--- src/rtl/key_event_scheduler_pkg.sv ---
// Shared constants for the key event scheduler slice.
//   KEY_N          default number of key lines
//   KEY_IDX_W      default event index width
//   KEY_EVT_DEPTH  default event FIFO depth
//   KEY_OVF_CNT_W  width of the optional overflow counter (KEY_EVT_OVF_CNT_EN)
package key_evt_pkg;

  localparam int unsigned KEY_N         = 4;
  localparam int unsigned KEY_IDX_W     = 2;
  localparam int unsigned KEY_EVT_DEPTH = 4;
  localparam int unsigned KEY_OVF_CNT_W = 8;

  // Increment that sticks at all-ones instead of wrapping.
  function automatic logic [KEY_OVF_CNT_W-1:0] sat_inc(input logic [KEY_OVF_CNT_W-1:0] v);
    return (v == '1) ? v : v + KEY_OVF_CNT_W'(1);
  endfunction

endpackage

--- src/rtl/key_event_scheduler_rr_arbiter.sv ---
// Round-robin arbiter (module rr_arbiter) used by key_event_scheduler.
//   clk, rst_n  clock, asynchronous active-low reset
//   req         request vector, one bit per key
//   en          grant permitted this cycle
//   grant       one-hot grant (all zero when no grant)
//   grant_idx   index of the granted request
//   grant_vld   a grant is issued this cycle
// After a grant to g the search starts at (g+1) mod N; reset gives key 0 priority.
module rr_arbiter
  import key_evt_pkg::*;
#(
  parameter int unsigned N     = KEY_N,
  parameter int unsigned IDX_W = KEY_IDX_W
) (
  input  logic             clk,
  input  logic             rst_n,
  input  logic [N-1:0]     req,
  input  logic             en,
  output logic [N-1:0]     grant,
  output logic [IDX_W-1:0] grant_idx,
  output logic             grant_vld
);

  logic [IDX_W-1:0] prio;
  logic [IDX_W-1:0] prio_next;
  logic [IDX_W:0]   cand;
  logic [IDX_W-1:0] cand_idx;

  // Walk the keys starting at the priority pointer; the first requester wins.
  always_comb begin
    grant     = '0;
    grant_idx = '0;
    grant_vld = 1'b0;
    cand      = '0;
    cand_idx  = '0;
    for (int unsigned i = 0; i < N; i++) begin
      cand = {1'b0, prio} + (IDX_W+1)'(i);
      if (cand >= (IDX_W+1)'(N)) begin
        cand = cand - (IDX_W+1)'(N);
      end
      cand_idx = cand[IDX_W-1:0];
      if (en && !grant_vld && req[cand_idx]) begin
        grant_vld       = 1'b1;
        grant_idx       = cand_idx;
        grant[cand_idx] = 1'b1;
      end
    end
  end

  always_comb begin
    prio_next = '0;
    if (grant_idx != IDX_W'(N-1)) begin
      prio_next = grant_idx + IDX_W'(1);
    end
  end

  always_ff @(posedge clk or negedge rst_n) begin
    if (!rst_n) begin
      prio <= '0;
    end else if (grant_vld) begin
      prio <= prio_next;
    end
  end

endmodule

--- src/rtl/key_event_scheduler.sv ---
// Key event scheduler: latches one-cycle key presses as pending bits, picks one
// pending key per cycle by round-robin and queues its index in an event FIFO.
//   clk, rst_n    clock, asynchronous active-low reset
//   key_pulse     one-cycle press pulses, bit i = key i
//   evt_valid     head-of-FIFO event available
//   evt_ready     consumer accepts the head event when high with evt_valid
//   evt_idx       key index of the head event
//   evt_overflow  one-cycle pulse: a press on an already-pending key was lost
//   ovf_cnt       saturating count of overflow pulses (only with KEY_EVT_OVF_CNT_EN)
//   busy          pending presses or queued events exist
// Optional feature macro: KEY_EVT_OVF_CNT_EN.
module key_event_scheduler
  import key_evt_pkg::*;
#(
  parameter int unsigned N     = KEY_N,
  parameter int unsigned IDX_W = KEY_IDX_W,
  parameter int unsigned DEPTH = KEY_EVT_DEPTH
) (
  input  logic                     clk,
  input  logic                     rst_n,
  input  logic [N-1:0]             key_pulse,
  output logic                     evt_valid,
  input  logic                     evt_ready,
  output logic [IDX_W-1:0]         evt_idx,
  output logic                     evt_overflow,
`ifdef KEY_EVT_OVF_CNT_EN
  output logic [KEY_OVF_CNT_W-1:0] ovf_cnt,
`endif
  output logic                     busy
);

  localparam int unsigned AW = $clog2(DEPTH);

  logic [N-1:0]     pending;
  logic [IDX_W-1:0] mem [DEPTH];
  logic [AW:0]      wr_ptr;
  logic [AW:0]      rd_ptr;
  logic             full;
  logic             empty;
  logic             pop;
  logic [N-1:0]     grant;
  logic [IDX_W-1:0] grant_idx;
  logic             grant_vld;
  logic             ovf_hit;

  // Extra pointer MSB distinguishes full from empty when the low bits match.
  assign full  = (wr_ptr[AW] != rd_ptr[AW]) && (wr_ptr[AW-1:0] == rd_ptr[AW-1:0]);
  assign empty = (wr_ptr == rd_ptr);

  // Full blocks the grant outright, even if the head is being popped this cycle.
  rr_arbiter #(
    .N     (N),
    .IDX_W (IDX_W)
  ) u_arb (
    .clk       (clk),
    .rst_n     (rst_n),
    .req       (pending),
    .en        (!full),
    .grant     (grant),
    .grant_idx (grant_idx),
    .grant_vld (grant_vld)
  );

  assign pop       = evt_valid && evt_ready;
  assign evt_valid = !empty;
  assign evt_idx   = mem[rd_ptr[AW-1:0]];
  assign busy      = (|pending) || !empty;

  // A press on a key that is pending and not being granted is coalesced.
  // A press on the key being granted re-arms it (set wins) and is not lost.
  assign ovf_hit = |(key_pulse & pending & ~grant);

  always_ff @(posedge clk or negedge rst_n) begin
    if (!rst_n) begin
      pending      <= '0;
      wr_ptr       <= '0;
      rd_ptr       <= '0;
      evt_overflow <= 1'b0;
    end else begin
      pending      <= (pending & ~grant) | key_pulse;
      evt_overflow <= ovf_hit;
      if (grant_vld) begin
        wr_ptr <= wr_ptr + (AW+1)'(1);
      end
      if (pop) begin
        rd_ptr <= rd_ptr + (AW+1)'(1);
      end
    end
  end

  always_ff @(posedge clk) begin
    if (grant_vld) begin
      mem[wr_ptr[AW-1:0]] <= grant_idx;
    end
  end

`ifdef KEY_EVT_OVF_CNT_EN
  always_ff @(posedge clk or negedge rst_n) begin
    if (!rst_n) begin
      ovf_cnt <= '0;
    end else if (evt_overflow) begin
      ovf_cnt <= sat_inc(ovf_cnt);
    end
  end
`endif

endmodule

--- config.mk ---
export PLATFORM = asap7
export DESIGN_NAME = key_event_scheduler
export DESIGN_NICKNAME = d
export VERILOG_FILES = /design/src/rtl/key_event_scheduler_pkg.sv /design/src/rtl/key_event_scheduler_rr_arbiter.sv /design/src/rtl/key_event_scheduler.sv
export SDC_FILE = /design/constraint.sdc
export NUM_CORES = 1
export LEC_CHECK = 0
export ABC_AREA = 1
export BUFFER_PORTS_ARGS = -buffer_cell BUFx4_ASAP7_75t_R
export CAP_MARGIN = 20
export CORE_MARGIN = 1.2
export CORE_UTILIZATION = 30
export CORNER = BC
export DETAILED_ROUTE_END_ITERATION = 12
export GPL_ROUTABILITY_DRIVEN = 0
export PLACE_DENSITY = 0.58
export SYNTH_ARGS = -nofsm -noshare
export SYNTH_HDL_FRONTEND = slang
export SYNTH_SLANG_ARGS = --single-unit
--- constraint.sdc ---
# times in ps, capacitances in fF
create_clock -name clk -period 320 [get_ports clk]
set_input_delay 32 -clock clk [delete_from_list [all_inputs] [get_ports clk]]
set_output_delay 32 -clock clk [all_outputs]
set_load 1 [all_outputs]
==> run_results.csv, run 1 <==
group,metric,value,unit
run,maxCapViolCount,0,
timing,fmax,3.76,GHz
clock_tree,cts_setup_buffers,0,
finish,synthToLayoutAreaGrowth,14.6,%
critical_path,critPathArrivalTime,293,ps
placed_design,portBuffers,11,
clock_tree,cts_htree_levels,1,
clock_tree,cts_tree,"done",
detailed_routing,drt_pass1_iterations,2,
clock_tree,max-clock-path-buffers,2,
placed_design,postPlaceCellArea,28.4,µm²
synthesis,yosys.cell_types.count,31,
timing,finClkSkew,3.47,ps
min_path,hp-class,"input port to async pin",
global_route,grt-ovfl-total,0,
synthesis,syn-mean-instance-area,0.126,µm²
timing,rsz0062_at_grt,"no",
floorplanning,io_pins,12,
timing,fin_crit_sh,0.831,
timing,setup_tns,0,ps
finish,multi_input_area,15.5,µm²
synthesis,syn-instance-count,202,
timing,fin_crit,266,ps
clock_tree,path_clk_slew,29,ps
detailed_routing,wire_per_inst,1.39,µm
finish,ff_latch_area,7.26,µm²
finish,antenna_cells,0,
detailed_routing,ant_nets,0,
clock_tree,root_buffer,"BUFx2",
timing,hold_viol,0,
timing,slew_viol_final,0,
outcome,status,"finished, final reports clean",
critical_path,required,347,ps
synthesis,synthArstFlopShare,0.619,
clock_tree,cts_inserted_buffers,3,
floorplanning,initial_core_util,0.313,
critical_path,critPathKind,"register to register",
floorplanning,rows,33,
finish,drive_gt1_frac,0.232,
clock_tree,cts.sinks,21,
floorplanning,dieHeight,11.6,µm
floorplanning,coreArea,81.3,µm²
synthesis,synth_top_flop_cell,"DFFASRHQNx1",
finish,fin_nets,236,
global_route,grt_pass1_vias,1498,
global_route,grt_pass1_wl,682,µm
critical_path,cp_max_fo,9,
detailed_routing,viasPerCell,5.40,
synthesis,ys_seq_elements,21,
detailed_routing,drc_errors,0,
timing,maxSlewHeadroom,0.763,
clock_tree,clock_latency,37,ps
global_route,grt_max_degree,14,
synthesis,netlist_area,25.5,µm²
floorplanning,dieArea,135,µm²
timing,worst_pin_slew,75.9,ps
global_route,grt_usage,0.0387,
synthesis,seq_area_frac_synth,0.285,
finish,nFillCells,405,
detailed_routing,initialDrtViolationCount,28,
timing,setup_violations,0,
placed_design,place_hpwl,343,µm
detailed_routing,via_count,1589,
finish,final_area,29.2,µm²
floorplanning,die_w,11.6,µm
synthesis,ys_warn_count,1,
critical_path,start_kind,"register",
detailed_routing,wirelength,410,µm
critical_path,cp-end-kind,"register",
state kept, by name, summed over array words and instances (netlist names):
name	flops
evt_overflow	1
mem	8
pending	4
rd_ptr	3
u_arb.prio	2
wr_ptr	3
cell usage after synthesis, drive strengths merged, types with 5 or more instances:
cell type	instances	area share
AOI21	13	0.060
INV	38	0.072
OAI21	13	0.060
AND3	5	0.036
NOR3	5	0.032
XOR2	5	0.032
OA21	5	0.020
NAND2	32	0.12
DFFHQN	8	0.092
NOR2	38	0.14
DFFASRHQN	13	0.19
BUF	5	0.033
placed cells by master, fill, tap and decap left out, types with 8 or more instances in the layout:
cell | synthesis | routed
NAND2x1 | 27 | 27
DFFHQNx1 | 8 | 8
AOI21x1 | 13 | 13
BUFx4 | 0 | 11
OAI21x1 | 13 | 13
DFFASRHQNx1 | 13 | 13
TIEHIx1 | 1 | 13
INVx1 | 32 | 32
NOR2x1 | 35 | 35
per-stage QoR:
stage | hold WS, ps | instances | util | worst slack, ps
floorplan | 15.1 | 214 | - | 90.6
global placement | 41.4 | 289 | 0.350 | 57.6
detailed placement | 41.2 | 289 | 0.350 | 56.8
CTS | 2.86 | 294 | 0.359 | 54.1
global route | 1.91 | 294 | 0.359 | 44.4
finish | 3.22 | 294 | 0.359 | 53.9
area by class of cell:
class | instances | area share
tap | 66 | 0.0660
timing repair buffer | 15 | 0.0500
multi-input combinational | 137 | 0.531
clock buffer | 4 | 0.0225
sequential | 21 | 0.249
tie | 13 | 0.0195
inverter | 38 | 0.0625
path summary, 6_finish.rpt:
kind | startpoint | to | slack (ps) | cells past startpoint
min | rst_n | evt_overflow$_DFF_PN0_ | 3 | 2
max | u_arb.prio[0]$_DFFE_PN0P_ | mem[1][0]$_DFFE_PP_ | 54 | 11
max in group asynchronous | rst_n | u_arb.prio[0]$_DFFE_PN0P_ | 302 | 2
min reg2reg | wr_ptr[2]$_DFFE_PN0P_ | wr_ptr[2]$_DFFE_PN0P_ | 42 | 1
min in group clk | key_pulse[0] | pending[0]$_DFF_PN0_ | 8 | 3
max reg2reg | u_arb.prio[0]$_DFFE_PN0P_ | mem[1][0]$_DFFE_PP_ | 54 | 11
cells by family after synthesis:
family          after synthesis  synth area share
compound gates               38             0.177
xor+xnor                      9            0.0584
buf+inv                      43             0.105
flops                        21             0.285
other cells                   1           0.00172
simple gates                 90             0.373
layer usage:
layer	GRT usage	wire length [µm]
M6	0	0
M4	0.0144	19
M3	0.0796	212
M2	0.0848	171
M7	0	0
M5	0.00880	7
worst max-delay path, cell delays in order (launching register included):
cell and delay, ps:
DFFASRHQNx1 75, INVx3 28, NAND2x1 11, AOI21x1 15, NOR2x1 15, NOR2x1 19, INVx3 16, NOR2x2 12
NOR2x2 11, NAND2x1 16, OAI21x1 22, AOI21x1 12
what timing repair did:
action	CTS	global route
endpoints found under the hold margin	13	0
hold buffers	1	0
resized for setup	0	0
Power of run 1 is left out: the tool's default activity adds up to more than one toggle a clock period on the data nets, which glitch-free logic cannot reach.
==> run 2: changes to the inputs <==
--- a/config.mk
+++ b/config.mk
@@ -5,7 +5,7 @@
 export SDC_FILE = /design/constraint.sdc
 export NUM_CORES = 1
 export LEC_CHECK = 0
-export ABC_AREA = 1
+export ABC_AREA = 0
 export BUFFER_PORTS_ARGS = -buffer_cell BUFx4_ASAP7_75t_R
 export CAP_MARGIN = 20
 export CORE_MARGIN = 1.2
@@ -13,7 +13,7 @@
 export CORNER = BC
 export DETAILED_ROUTE_END_ITERATION = 12
 export GPL_ROUTABILITY_DRIVEN = 0
-export PLACE_DENSITY = 0.58
+export PLACE_DENSITY = 0.6
 export SYNTH_ARGS = -nofsm -noshare
 export SYNTH_HDL_FRONTEND = slang
 export SYNTH_SLANG_ARGS = --single-unit
==> constraint.sdc (replaced) <==
# times in ps, capacitances in fF
create_clock -name clk -period 230 [get_ports clk]
set_input_delay 23 -clock clk [delete_from_list [all_inputs] [get_ports clk]]
set_output_delay 23 -clock clk [all_outputs]
set_load 1 [all_outputs]
==> run 2 against run 1 <==
The flow now finishes with violations (negative setup slack); count of clock-buffer cells in the layout unchanged; largest cell class unchanged; synthesized area down 16%; via count down 0.82%; sequential cell count unchanged; routed wire length up 2.7%.
==> run_results.csv, run 2 <==
group,metric,value,unit
synthesis,synth_compound_area_frac,0.284,
synthesis,synth-simple-area-share,0.236,
placed_design,postPlaceCellArea,25.5,µm²
synthesis,netlist_area,21.3,µm²
detailed_routing,drt_pass1_iterations,3,
run,maxCapViolCount,0,
detailed_routing,m3_wirelength,206,µm
synthesis,synth_most_common_cell,"AO21x1",
critical_path,rr_worst_depth,7,
placed_design,place_hpwl,323,µm
global_route,grt_max_degree,20,
clock_tree,cts.sinks,21,
placed_design,portBuffers,11,
critical_path,critPathArrivalTime,267,ps
finish,synthToLayoutAreaGrowth,24.4,%
min_path,hold_depth,3,
synthesis,synthTopCellsByCount,"AO21x1, DFFASRHQNx1, INVx1, NAND2x1, OA21x2",
min_path,hold_end,"rd_ptr[0]$_DFFE_PN0P_",
critical_path,critPathKind,"register to register",
clock_tree,clock_latency,37,ps
timing,maxSlewHeadroom,0.838,
synthesis,ys_warn_count,1,
detailed_routing,drc_errors,0,
finish,antenna_cells,0,
timing,setup_violations,1,
finish,fin_cells,258,
floorplanning,die_w,10.8,µm
min_path,hp-class,"input port to register",
synthesis,yosys.area_share.adder,0,
clock_tree,path_clk_slew,30,ps
finish,final_area,26.5,µm²
clock_tree,cts_tree,"done",
timing,rsz0062_at_grt,"yes",
floorplanning,rows,30,
clock_tree,cts_inserted_buffers,3,
floorplanning,dieHeight,10.8,µm
timing,finClkSkew,3.14,ps
synthesis,syn-instance-count,159,
finish,final_cell_mix,"AO21x1, INVx1, NAND2x1, DFFASRHQNx1, TIEHIx1",
detailed_routing,drt-m2-wl,169,µm
floorplanning,dieArea,117,µm²
critical_path,start_kind,"register",
floorplanning,initial_core_util,0.314,
timing,setup_tns,-1.11,ps
timing,fmax,4.33,GHz
finish,fin_nets,206,
outcome,status,"finished with violations",
detailed_routing,initialDrtViolationCount,38,
clock_tree,root_buffer,"BUFx2",
clock_tree,cts_htree_levels,1,
global_route,grt-ovfl-total,0,
finish,final_common_cell,"AO21x1",
detailed_routing,ant_nets,0,
floorplanning,io_pins,12,
critical_path,cp-end-kind,"register",
synthesis,synth_comb_area_leader,"compound AO/OA/AOI/OAI gates",
critical_path,worstReg2RegEnd,"evt_overflow$_DFF_PN0_",
global_route,grt_usage,0.0464,
detailed_routing,via_count,1576,
finish,largest_register_ffs,8,
critical_path,crit-reg2reg-launch,"u_arb.prio[1]$_DFFE_PN0P_",
critical_path,max_stage_delay,59,ps
critical_path,cp_slowest_cell,"DFFASRHQNx1",
timing,worst_slack,-1.11,ps
timing,worst_pin_slew,51.8,ps
timing,slew_viol_final,0,
synthesis,synth_top_area_frac,0.232,
synthesis,synthArstFlopShare,0.619,
synthesis,seq_area_frac_synth,0.341,
finish,drive_gt1_frac,0.414,
synthesis,synth.largest_area_cell,"DFFASRHQNx1",
timing,fin_crit_sh,1.00,
critical_path,required,266,ps
detailed_routing,viasPerCell,6.11,
critical_path,critical_path.cell_chain,"BUFx6f > AND2x4 > AO221x1 > OA21x2 > OR5x1 > OA211x2 > OR4x1",
synthesis,ys_top_cells_by_area,"DFFASRHQNx1, DFFHQNx1, AO21x1, OA21x2, NAND2x1",
synthesis,syn-mean-instance-area,0.134,µm²
synthesis,ys_seq_elements,21,
min_path,hold_path.startpoint,"evt_ready",
synthesis,synthXorXnorAreaFrac,0.0760,
global_route,grt_pass1_wl,676,µm
timing,hold_viol,0,
synthesis,yosys.cell_types.count,37,
timing,fin_crit,231,ps
synthesis,synth_top_flop_cell,"DFFASRHQNx1",
global_route,grt_pass1_vias,1392,
critical_path,reg2reg_slack,-1,ps
outcome,violations,"negative setup slack",
clock_tree,max-clock-path-buffers,2,
detailed_routing,dr_wl_m4,36,µm
placed_design,pre_cts_slack,-0.961,ps
critical_path,cp_max_fo,6,
floorplanning,coreArea,67.8,µm²
detailed_routing,wire_per_inst,1.63,µm
detailed_routing,wirelength,421,µm
placed_design,place_inst,248,
[run 2: changes by cell type in the layout (fill, tap and decap cells not counted), sizes merged, moves of 7 or more]
cell	delta
AO21	+12
AOI21	-8
BUF	+16
INV	-24
NAND2	-19
NOR2	-31
OA21	+7
OAI21	-9
OR4	+7
[run 2: cell type report]
type	instances	area (µm²)
clock buffers	4	0.452
well taps	60	1.75
multi-input cells	115	12.8
flip-flops and latches	21	7.26
tie cells	13	0.569
fillers	327	41.3
inverters	14	0.627
repair buffers	31	3.03
[run 2: how the worst max path moves through the flow]
stage                               from                     end  slack, ps  cells after the start
2_1_floorplan  u_arb.prio[1]$_DFFE_PN0P_  evt_overflow$_DFF_PN0_         12                      6
3_3_place_gp   u_arb.prio[1]$_DFFE_PN0P_  evt_overflow$_DFF_PN0_          2                      7
3_5_place_dp   u_arb.prio[1]$_DFFE_PN0P_  evt_overflow$_DFF_PN0_         -1                      7
4_1_cts        u_arb.prio[1]$_DFFE_PN0P_  evt_overflow$_DFF_PN0_        0.4                      7
5_1_grt        u_arb.prio[1]$_DFFE_PN0P_  evt_overflow$_DFF_PN0_         -6                      7
6_report       u_arb.prio[1]$_DFFE_PN0P_  evt_overflow$_DFF_PN0_         -1                      7
[run 2: timing repair]
action,CTS,global route
setup buffers,0,1
resized for setup,0,2
hold buffers,5,0
setup endpoints to repair,1,1
pin swaps,1,5
endpoints found under the hold margin,16,0
[run 2: cell families (layout without fill, tap and decap cells)]
logic type / Yosys count / count (layout)
buffers and inverters: 22 / 49
other: 1 / 13
XOR/XNOR: 10 / 10
flip-flops: 21 / 21
AND/OR/NAND/NOR: 53 / 53
AO/OA/AOI/OAI: 52 / 52
[run 2: layer usage]
metal,vias to the layer above,part of all wire,global-route usage
M1,630,-,-
M2,875,0.40,0.109
M3,61,0.49,0.0892
M4,10,0.086,0.0170
M5,0,0.021,0.00992
M6,0,0,0
M7,-,0,0
[run 2: worst max-delay path, delay by kind of cell, from the launching register on]
kind                   cells  cell delay (ps)
and+or+nand+nor            3               80
AOI/OAI and AO/OA          3               68
DFF                        1               59
buffers and inverters      1               22
[run 2: metrics by stage]
stage | utilization | hold WS, ps
after detailed placement | 0.375 | 32.0
final | 0.391 | 2.64
after global routing | 0.391 | 0.765
after floorplan | - | 6.10
after global placement | 0.375 | 32.1
after CTS | 0.388 | 1.70
Power of run 2 is left out for the same reason.
==> run 3: changes to the inputs <==
--- a/config.mk
+++ b/config.mk
@@ -11,9 +11,11 @@
 export CORE_MARGIN = 1.2
 export CORE_UTILIZATION = 30
 export CORNER = BC
+export CTS_CLUSTER_DIAMETER = 30
 export DETAILED_ROUTE_END_ITERATION = 12
-export GPL_ROUTABILITY_DRIVEN = 0
 export PLACE_DENSITY = 0.6
 export SYNTH_ARGS = -nofsm -noshare
 export SYNTH_HDL_FRONTEND = slang
+export SYNTH_HIERARCHICAL = 1
+export SYNTH_MINIMUM_KEEP_SIZE = 0
 export SYNTH_SLANG_ARGS = --single-unit
==> run 3 against run 2 <==
The run still ends with negative setup slack unresolved; count of clock-buffer cells in the layout shrank 1; core utilization grew 1.4 points; register-to-register slack lost 26 ps; critical path depth grew 2; die area grew 12%; non-clock buffer count grew 27; synthesized area grew 16%; clock skew shrank 0.11 ps; synthesized cell count grew 21%; routed wire length grew 11%; critical path type unchanged; highest routed layer unchanged.
==> run_results.csv, run 3 <==
group,metric,value,unit
floorplanning,die_w,11.5,µm
global_route,grt-ovfl-total,0,
detailed_routing,via_count,1934,
finish,fin_cells,321,
global_route,grt_max_degree,14,
global_route,grt_pass1_vias,1785,
synthesis,synth.largest_area_cell,"DFFASRHQNx1",
timing,fmax,3.89,GHz
finish,final_common_cell,"BUFx3",
run,maxCapViolCount,0,
timing,worst_slack,-26.8,ps
min_path,hp-class,"input port to register",
synthesis,ys_warn_count,33,
clock_tree,path_clk_slew,26,ps
finish,nFillCells,408,
global_route,grt_pass1_wl,785,µm
timing,rsz0062_at_grt,"yes",
floorplanning,io_pins,12,
critical_path,cp_slowest_cell,"DFFASRHQNx1",
outcome,status,"finished with violations",
critical_path,required,267,ps
timing,setup_violations,17,
timing,fin_crit,257,ps
detailed_routing,ant_nets,0,
timing,whs,4.79,ps
critical_path,max_stage_delay,48,ps
clock_tree,cts_tree,"done",
placed_design,gp_congestion,0.541,
synthesis,synthArstFlopShare,0.619,
floorplanning,coreArea,80.4,µm²
finish,antenna_cells,0,
timing,worst_pin_slew,43.7,ps
floorplanning,rows,33,
synthesis,synth_most_common_cell,"INVx1",
critical_path,critPathArrivalTime,294,ps
clock_tree,cts_inserted_buffers,3,
critical_path,crit_buf_inv,1,
critical_path,critPathKind,"register to register",
detailed_routing,drc_errors,0,
finish,largest_register_ffs,8,
clock_tree,root_buffer,"BUFx2",
finish,synthToLayoutAreaGrowth,31.7,%
placed_design,place_hpwl,382,µm
detailed_routing,wire_per_inst,1.45,µm
critical_path,cp_top_family,"simple AND/OR/NAND/NOR gates",
detailed_routing,wirelength,466,µm
global_route,grt_usage,0.0443,
clock_tree,clock_latency,34,ps
placed_design,place_inst,308,
critical_path,start_kind,"register",
floorplanning,dieHeight,11.5,µm
timing,maxSlewHeadroom,0.863,
synthesis,ys_seq_elements,21,
critical_path,cp-end-kind,"register",
clock_tree,cts_htree_levels,1,
finish,drive_gt1_frac,0.502,
finish,post-route-util,0.404,
timing,fin_crit_sh,1.12,
synthesis,syn-mean-instance-area,0.128,µm²
synthesis,netlist_area,24.7,µm²
finish,final_cell_mix,"BUFx3, INVx1, AO21x1, DFFASRHQNx1, TIEHIx1",
timing,hold_viol,0,
synthesis,synth_top_flop_cell,"DFFASRHQNx1",
timing,finClkSkew,3.03,ps
synthesis,ys_top_cells_by_area,"DFFASRHQNx1, DFFHQNx1, AO21x1, OA21x2, XNOR2x2",
synthesis,syn-instance-count,192,
synthesis,synth_top_area_frac,0.200,
outcome,violations,"negative setup slack",
placed_design,portBuffers,11,
synthesis,seq_area_frac_synth,0.295,
timing,slew_viol_final,0,
detailed_routing,initialDrtViolationCount,70,
clock_tree,max-clock-path-buffers,2,
detailed_routing,drt_pass1_iterations,4,
critical_path,critical_path.cell_chain,"XOR2x2 > OR3x1 > INVx2 > AO221x1 > OR3x2 > AO33x2 > OR3x1 > OR4x1 > OA21x2",
synthesis,yosys.cell_types.count,38,
synthesis,synthTopCellsByCount,"INVx1, AO21x1, DFFASRHQNx1",
floorplanning,initial_core_util,0.307,
clock_tree,cts.sinks,21,
floorplanning,dieArea,131,µm²
critical_path,cp_max_fo,7,
detailed_routing,viasPerCell,6.02,
critical_path,crit_top_cell,"OR3x1",
finish,fin_nets,263,
-- run 3: area by class of cell --
cell class | count | area, µm² | share of cell area
Multi-Input combinational cell | 135 | 15.8 | 0.486
Timing Repair Buffer | 58 | 5.50 | 0.169
Sequential cell | 21 | 7.26 | 0.224
Tap cell | 66 | 1.92 | 0.0593
Clock buffer | 3 | 0.219 | 0.00674
Tie cell | 13 | 0.569 | 0.0175
Inverter | 24 | 1.17 | 0.0359
Clock inverter | 1 | 0.0437 | 0.00135
-- run 3: path summary, 6_finish.rpt --
path	start	endpoint	slack [ps]	cells after the start
worst max-delay path	rd_ptr[0]$_DFFE_PN0P_	mem[3][1]$_DFFE_PP_	-27	9
worst min-delay path	key_pulse[3]	pending[3]$_DFF_PN0_	5	2
worst max register to register	rd_ptr[0]$_DFFE_PN0P_	mem[3][1]$_DFFE_PP_	-27	9
worst min register to register	mem[2][1]$_DFFE_PP_	mem[2][1]$_DFFE_PP_	47	2
max in group asynchronous	rst_n	wr_ptr[0]$_DFFE_PN0P_	203	3
min in group asynchronous	rst_n	evt_overflow$_DFF_PN0_	16	3
-- run 3: logic make-up after synthesis --
kind of cell | after synthesis | synth area share
buf+inv | 34 | 0.0792
xor+xnor | 11 | 0.0721
simple gates | 64 | 0.236
other cells | 2 | 0.00355
flops | 21 | 0.295
compound gates | 60 | 0.315
-- run 3: per-stage QoR --
stage / setup slack [ps] / TNS [ps] / instance area (µm²)
floorplan: -61.2 / -816 / 25.5
global placement: -32.4 / -353 / 31.0
detailed placement: -35.0 / -382 / 31.0
CTS: -26.6 / -297 / 32.3
global route: -34.2 / -426 / 32.5
finish: -26.8 / -306 / 32.5
-- run 3: repair_timing --
action	CTS	global route
gates resized for setup	5	2
hold buffers	2	0
endpoints found under the setup margin	17	17
setup buffers	6	1
hold endpoints to repair	13	0
pin swaps	12	3
-- run 3: per-layer routing --
| layer | wire (µm) | share of wire | track usage |
|---|---|---|---|
| M7 | 0 | 0 | 0 |
| M6 | 0 | 0 | 0 |
| M5 | 11 | 0.024 | 0.0161 |
| M4 | 20 | 0.043 | 0.00509 |
| M3 | 236 | 0.51 | 0.0922 |
| M2 | 197 | 0.42 | 0.101 |
Power of run 3 is left out for the same reason.
